### src/rtl/spi_pkg.sv
// Shared SPI slave types, mode encodings and helpers.
// Imported by the synchroniser and the frame receiver.
package spi_pkg;

    // {CPOL, CPHA} pairs
    localparam logic [1:0] SPI_MODE0 = 2'b00;
    localparam logic [1:0] SPI_MODE1 = 2'b01;
    localparam logic [1:0] SPI_MODE2 = 2'b10;
    localparam logic [1:0] SPI_MODE3 = 2'b11;

    typedef enum logic {
        IDLE  = 1'b0,
        SHIFT = 1'b1
    } spi_rx_state_t;

    // 1: data is sampled on the rising spi_clk edge, 0: on the falling edge
    function automatic logic sample_on_rise(input logic cpol, input logic cpha);
        return cpol == cpha;
    endfunction

endpackage

### src/rtl/spi_sync_edge.sv
// N-stage synchroniser for one asynchronous pin with registered edge strobes.
// Ports: clk, rst (async active-low), d (pin), level (synced), rise/fall (1-cycle strobes).
module spi_sync_edge
    import spi_pkg::*;
#(
    parameter int   N       = 2,
    parameter logic RST_VAL = 1'b0
) (
    input  logic clk,
    input  logic rst,
    input  logic d,
    output logic level,
    output logic rise,
    output logic fall
);

    logic [N-1:0] sync_q;
    logic         dly_q;

    always_ff @(posedge clk or negedge rst) begin
        if (!rst) begin
            sync_q <= {N{RST_VAL}};
            dly_q  <= RST_VAL;
            rise   <= 1'b0;
            fall   <= 1'b0;
        end else begin
            sync_q <= {sync_q[N-2:0], d};
            dly_q  <= sync_q[N-1];
            rise   <= sync_q[N-1] & ~dly_q;
            fall   <= ~sync_q[N-1] & dly_q;
        end
    end

    assign level = sync_q[N-1];

endmodule

### src/rtl/spi_slave_frame_rx.sv
// Oversampled SPI slave: any CPOL/CPHA, WORD_BITS words, up to MAX_WORDS per CS frame.
// Ports: clk_12mhz, rst (async active-low), spi_clk/spi_cs/spi_mosi pins, spi_miso,
// tx_word/tx_load reply handshake, rx_word/rx_index/rx_valid, frame_done/frame_len,
// overrun_err (sticky per frame), short_err (trailing partial word at frame end).
module spi_slave_frame_rx
    import spi_pkg::*;
#(
    parameter int   WORD_BITS   = 8,
    parameter int   MAX_WORDS   = 4,
    parameter logic CPOL        = 1'b0,
    parameter logic CPHA        = 1'b0,
    parameter int   SYNC_STAGES = 2,
    parameter int   IW          = $clog2(MAX_WORDS + 1)
) (
    input  logic                 clk_12mhz,
    input  logic                 rst,
    input  logic                 spi_clk,
    input  logic                 spi_cs,
    input  logic                 spi_mosi,
    output logic                 spi_miso,
    input  logic [WORD_BITS-1:0] tx_word,
    output logic                 tx_load,
    output logic [WORD_BITS-1:0] rx_word,
    output logic [IW-1:0]        rx_index,
    output logic                 rx_valid,
    output logic                 frame_done,
    output logic [IW-1:0]        frame_len,
    output logic                 overrun_err,
    output logic                 short_err
);

    localparam int              BW          = $clog2(WORD_BITS + 1);
    localparam logic            SAMPLE_RISE = sample_on_rise(CPOL, CPHA);
    localparam logic [BW-1:0]   BITS_FULL   = BW'(WORD_BITS);
    localparam logic [IW-1:0]   WORDS_MAX   = IW'(MAX_WORDS);

    logic sclk_lvl, sclk_rise, sclk_fall;
    logic cs_lvl, cs_rise, cs_fall;
    logic mosi_lvl, mosi_rise, mosi_fall;

    spi_sync_edge #(.N(SYNC_STAGES), .RST_VAL(CPOL)) u_sync_clk (
        .clk   (clk_12mhz),
        .rst   (rst),
        .d     (spi_clk),
        .level (sclk_lvl),
        .rise  (sclk_rise),
        .fall  (sclk_fall)
    );

    spi_sync_edge #(.N(SYNC_STAGES), .RST_VAL(1'b1)) u_sync_cs (
        .clk   (clk_12mhz),
        .rst   (rst),
        .d     (spi_cs),
        .level (cs_lvl),
        .rise  (cs_rise),
        .fall  (cs_fall)
    );

    spi_sync_edge #(.N(SYNC_STAGES), .RST_VAL(1'b0)) u_sync_mosi (
        .clk   (clk_12mhz),
        .rst   (rst),
        .d     (spi_mosi),
        .level (mosi_lvl),
        .rise  (mosi_rise),
        .fall  (mosi_fall)
    );

    logic sample_stb;
    logic shift_stb;

    assign sample_stb = SAMPLE_RISE ? sclk_rise : sclk_fall;
    assign shift_stb  = SAMPLE_RISE ? sclk_fall : sclk_rise;

    spi_rx_state_t         state;
    logic [BW-1:0]         bit_cnt;
    logic [IW-1:0]         word_cnt;
    logic [WORD_BITS-1:0]  rx_sr;
    logic [WORD_BITS-1:0]  tx_sr;
    logic                  tx_shift_q;
    logic                  cs_end_q;

    logic word_done;
    logic wc_inc;

    assign word_done = (bit_cnt == BITS_FULL);
    assign wc_inc    = word_done && (word_cnt < WORDS_MAX);

    // Edge decisions are taken one cycle after the strobe; their effect on
    // rx_valid, spi_miso and frame_done lands one cycle after that.
    always_ff @(posedge clk_12mhz or negedge rst) begin
        if (!rst) begin
            state       <= IDLE;
            bit_cnt     <= '0;
            word_cnt    <= '0;
            rx_sr       <= '0;
            tx_sr       <= '0;
            tx_shift_q  <= 1'b0;
            cs_end_q    <= 1'b0;
            spi_miso    <= 1'b0;
            tx_load     <= 1'b0;
            rx_word     <= '0;
            rx_index    <= '0;
            rx_valid    <= 1'b0;
            frame_done  <= 1'b0;
            frame_len   <= '0;
            overrun_err <= 1'b0;
            short_err   <= 1'b0;
        end else begin
            tx_load    <= 1'b0;
            tx_shift_q <= 1'b0;
            cs_end_q   <= 1'b0;
            rx_valid   <= 1'b0;
            frame_done <= 1'b0;

            // tx_word is taken while tx_load is high
            if (tx_load) begin
                tx_sr    <= tx_word;
                spi_miso <= tx_word[WORD_BITS-1];
            end else if (tx_shift_q) begin
                tx_sr    <= {tx_sr[WORD_BITS-2:0], 1'b0};
                spi_miso <= tx_sr[WORD_BITS-2];
            end

            if (word_done) begin
                bit_cnt <= '0;
                if (wc_inc) begin
                    rx_word  <= rx_sr;
                    rx_index <= word_cnt;
                    rx_valid <= 1'b1;
                    word_cnt <= word_cnt + IW'(1);
                end else begin
                    overrun_err <= 1'b1;
                end
            end

            unique case (state)
                IDLE: begin
                    if (cs_fall) begin
                        tx_load     <= 1'b1;
                        bit_cnt     <= '0;
                        word_cnt    <= '0;
                        overrun_err <= 1'b0;
                        state       <= SHIFT;
                    end
                end
                SHIFT: begin
                    if (cs_end_q) begin
                        frame_done <= 1'b1;
                        frame_len  <= word_cnt + IW'(wc_inc);
                        short_err  <= (bit_cnt != '0) && !word_done;
                        bit_cnt    <= '0;
                        spi_miso   <= 1'b0;
                        state      <= IDLE;
                    end else if (cs_rise) begin
                        // CS wins over a coincident clock edge
                        cs_end_q <= 1'b1;
                    end else if (sample_stb) begin
                        rx_sr   <= {rx_sr[WORD_BITS-2:0], mosi_lvl};
                        bit_cnt <= word_done ? BW'(1) : bit_cnt + BW'(1);
                    end else if (shift_stb) begin
                        // bit_cnt==0 on a shift edge: word boundary, fetch next reply
                        if (bit_cnt == '0) begin
                            tx_load <= 1'b1;
                        end else begin
                            tx_shift_q <= 1'b1;
                        end
                    end
                end
            endcase
        end
    end

    logic unused_ok;
    assign unused_ok = ^{sclk_lvl, cs_lvl, mosi_rise, mosi_fall, tx_sr[WORD_BITS-1]};

endmodule

### config.mk
export PLATFORM = ihp-sg13g2
export DESIGN_NAME = spi_slave_frame_rx
export DESIGN_NICKNAME = d
export VERILOG_FILES = /design/src/rtl/spi_pkg.sv /design/src/rtl/spi_sync_edge.sv /design/src/rtl/spi_slave_frame_rx.sv
export SDC_FILE = /design/constraint.sdc
export NUM_CORES = 1
export LEC_CHECK = 0
export CORE_ASPECT_RATIO = 1.5
export CORE_MARGIN = 20
export CORE_UTILIZATION = 35
export CTS_BUF_LIST = sg13g2_buf_8
export DETAILED_ROUTE_END_ITERATION = 6
export DONT_BUFFER_PORTS = 1
export PLACE_DENSITY = 0.57
export SLEW_MARGIN = 5
export SYNTH_ARGS = -nofsm -noshare
export SYNTH_HDL_FRONTEND = slang
export SYNTH_SLANG_ARGS = --single-unit
### constraint.sdc
create_clock -name clk_12mhz -period 1.8 [get_ports clk_12mhz]
set_input_delay 0.27 -clock clk_12mhz [delete_from_list [all_inputs] [get_ports clk_12mhz]]
set_output_delay 0.27 -clock clk_12mhz [all_outputs]
set_load 0.03 [all_outputs]
==> results.ini <==
[sta]
number_of_max_fanout_violations_in_the_final_report = 1
final_hold_viol_count = 0
setup_total_negative_slack_ns = 0
maxSlewViolCount = 0
rsz0062_at_grt = no
worst_clock_skew_ns = 0.00280
min_period_ns = 1.23
setup-violations-final = 0
slew_headroom = 0.880
fmax_ghz = 0.814
period_utilisation_layout = 0.682
worst-slew-pin-transition_ns = 0.301
worst_hold_slack_ns = 0.0775

[synthesis]
synth-main-ff-cell = dfrbpq_1
mappedNetlistArea_mm2 = 0.00404
synth_most_common_cell = dfrbpq_1
synth_top_cell_by_area = dfrbpq_1
post_synth_main_area_contributors = dfrbpq_1, mux2_1, nor2b_1
gate_count_post_synth = 173
total_nets_after_synthesis = 186
ys_warn_count = 1
seq_area_frac_synth = 0.691
synth_cell_types = 27
synth.top_cell.area_share = 0.691
synth.cells.most_frequent = dfrbpq_1, mux2_1, nor2b_1, o21ai_1, nand2_1
synth_area_per_cell_um2 = 23.4
postSynthRegisterBits = 57

[grt]
grt-ovfl-total = 0
number_of_antenna_violations_at_the_first_check_in_global_routing = 0
global_route.usage.total = 0.0367
grt_start_max_net_pins = 58
grt_first_pass_wirelength_mm = 8.22
first_global_vias = 1268

[finish]
stdcell_area_mm2 = 0.00443
finish.cell_count_without_fillers = 197
finalNetCount = 205
utilization = 0.394
syn_to_final_growth_pct = 9.56
antennaDiodeCount = 0
layout-drive-gt1-share = 0.112

[die]
boundaryPins = 33
chipWidth_um = 128
fp.coreArea_mm2 = 0.0112
nWellTaps = 0
floorplan.rows = 34
die_area_mm2 = 0.0219
starting_density_of_the_core = 0.360
die_height_um = 172

[placement]
port_buffers = 0
placed_cells_incl_taps = 173
globalplace.congestion = 0.474
place_area_mm2 = 0.00399
hpwl_mm = 3.52

[clocking]
cts_resized = 0
cts_root_buf = buf_8
cts_sinks = 57
clkLatencyLatePin_ns = 0.22
tritoncts_clock_tree = built
max-clock-path-buffers = 2
cts_made_buffers = 17
postcts_setup_bufs = 0
post_cts_hold_buffer_count = 0
clk_pin_slew_worst_paths_ns = 0.03
htree_num_levels = 4

[power]
power_switching_mw = 0.629
power.static_leakage_nw = 451
power.switching_fraction = 0.180
ir_worst_vdd_mv = 3.25
clock_power_frac = 0.303
p_int_mw = 2.87
pwr_density_cell_mw_per_mm2 = 790
pwr-share-seq = 0.618
share_comb_of_total_power = 0.080

[worst_setup_path]
path_class = reg -> reg
worstPathMaxFanout = 8
worstSetupEndpointType = flip-flop
regToRegEndpoint = rx_word[7]$_DFFE_PN0P_
regToRegSetupSlack_ns = 0.57
worst_setup_path_endpoint = rx_word[7]$_DFFE_PN0P_
critical_path.startpoint = bit_cnt[0]$_DFF_PN0_
r2r-start = bit_cnt[0]$_DFF_PN0_
crit_path_start_kind = flip-flop
r2r_cells = 4
worstPathRequired_ns = 1.90
timing.critical_path.arrival_ns = 1.33

[status]
violated_checks = fanout limit
run_status = finished, violations left

[routing]
metal2Wirelength_mm = 3.08
wl_per_cell_um = 26.5
avgViaCountPerCell = 6.19
vias = 1220
first_pass_iters = 4
drtIter0Drc = 40
detail-route-antenna-nets = 0
drt_wl_total_mm = 5.22
metal3_length_mm = 2.14
highest_layer = Metal4
metal4_wirelength_from_detailed_routing_um = 6
drt_drc_violations_left = 0

[worst_hold_path]
min-delay-path-class = in -> reg

[flow_run]
maxCapViolations = 0

## registers in the layout (all words and copies together) (netlist names), 2 cells and up
| name | cells |
|---|---|
| u_sync_clk.sync_q | 2 |
| bit_cnt | 4 |
| frame_len | 3 |
| rx_index | 3 |
| word_cnt | 3 |
| u_sync_cs.sync_q | 2 |
| rx_word | 8 |
| u_sync_mosi.sync_q | 2 |
| tx_sr | 7 |
| rx_sr | 8 |
## metal layers
metal	up-vias	global-route usage
Metal5	-	0
Metal3	2	0.0550
Metal2	541	0.0968
Metal4	0	0
Metal1	677	-
## final cells by class
cell class	count	area [um^2]
fill	681	6800
sequential	57	2790
multi-input combinational	102	1110
clock buffer	17	401
inverter	9	49.0
clock inverter	7	38.1
timing repair buffer	5	36.3
## cell usage in the layout, fill, tap and decap left out, drive strengths merged, types with 2 or more instances in the layout
cell,instances
nand2b,3
inv,16
buf,22
nor2,10
xnor2,2
a22oi,3
nand3b,2
mux2,18
nor3,3
a21o,3
dfrbpq,57
a21oi,10
o21ai,14
nor2b,14
nand2,13
## worst max-delay path, stage by stage (launching register included)
cell	delay, ns
dfrbpq_1	0.24
nor3_2	0.14
nand3b_1	0.30
buf_1	0.25
mux2_2	0.18
## power groups by stage
stage	combinational, mW	sequential (mW)	clock [mW]
after global routing	0.317	2.18	1.13
after detailed placement	0.281	2.18	0
after floorplan	0.233	2.15	0
final	0.278	2.16	1.06
after CTS	0.283	2.16	1.08
after global placement	0.277	2.17	0
## worst min-delay path by stage
stage                                               from                               to  slack (ns)  depth (start not counted)
after floorplan           u_sync_clk.sync_q[0]$_DFF_PN0_   u_sync_clk.sync_q[1]$_DFF_PN0_        0.18                          0
after global placement     u_sync_cs.sync_q[0]$_DFF_PN1_    u_sync_cs.sync_q[1]$_DFF_PN1_        0.18                          0
after detailed placement   u_sync_cs.sync_q[0]$_DFF_PN1_    u_sync_cs.sync_q[1]$_DFF_PN1_        0.18                          0
after CTS                                       spi_mosi  u_sync_mosi.sync_q[0]$_DFF_PN0_        0.07                          0
after global routing                            spi_mosi  u_sync_mosi.sync_q[0]$_DFF_PN0_        0.06                          0
final                                            spi_clk   u_sync_clk.sync_q[0]$_DFF_PN0_        0.08                          0
## through the flow
stage | worst slack, ns | power, mW
after floorplan | 0.938 | 2.38
after CTS | 0.561 | 3.53
final | 0.572 | 3.50
after global placement | 0.613 | 2.45
after global routing | 0.453 | 3.63
after detailed placement | 0.555 | 2.46
## kinds of logic (layout without fill, tap and decap cells)
family | count (synthesis) | in the layout | synth area share
compound gates | 30 | 30 | 0.0713
xor+xnor | 3 | 3 | 0.0108
buf+inv | 14 | 38 | 0.0341
flops | 57 | 57 | 0.691
mux | 18 | 18 | 0.0817
simple gates | 51 | 51 | 0.111
(Power assumes the default switching activity.)
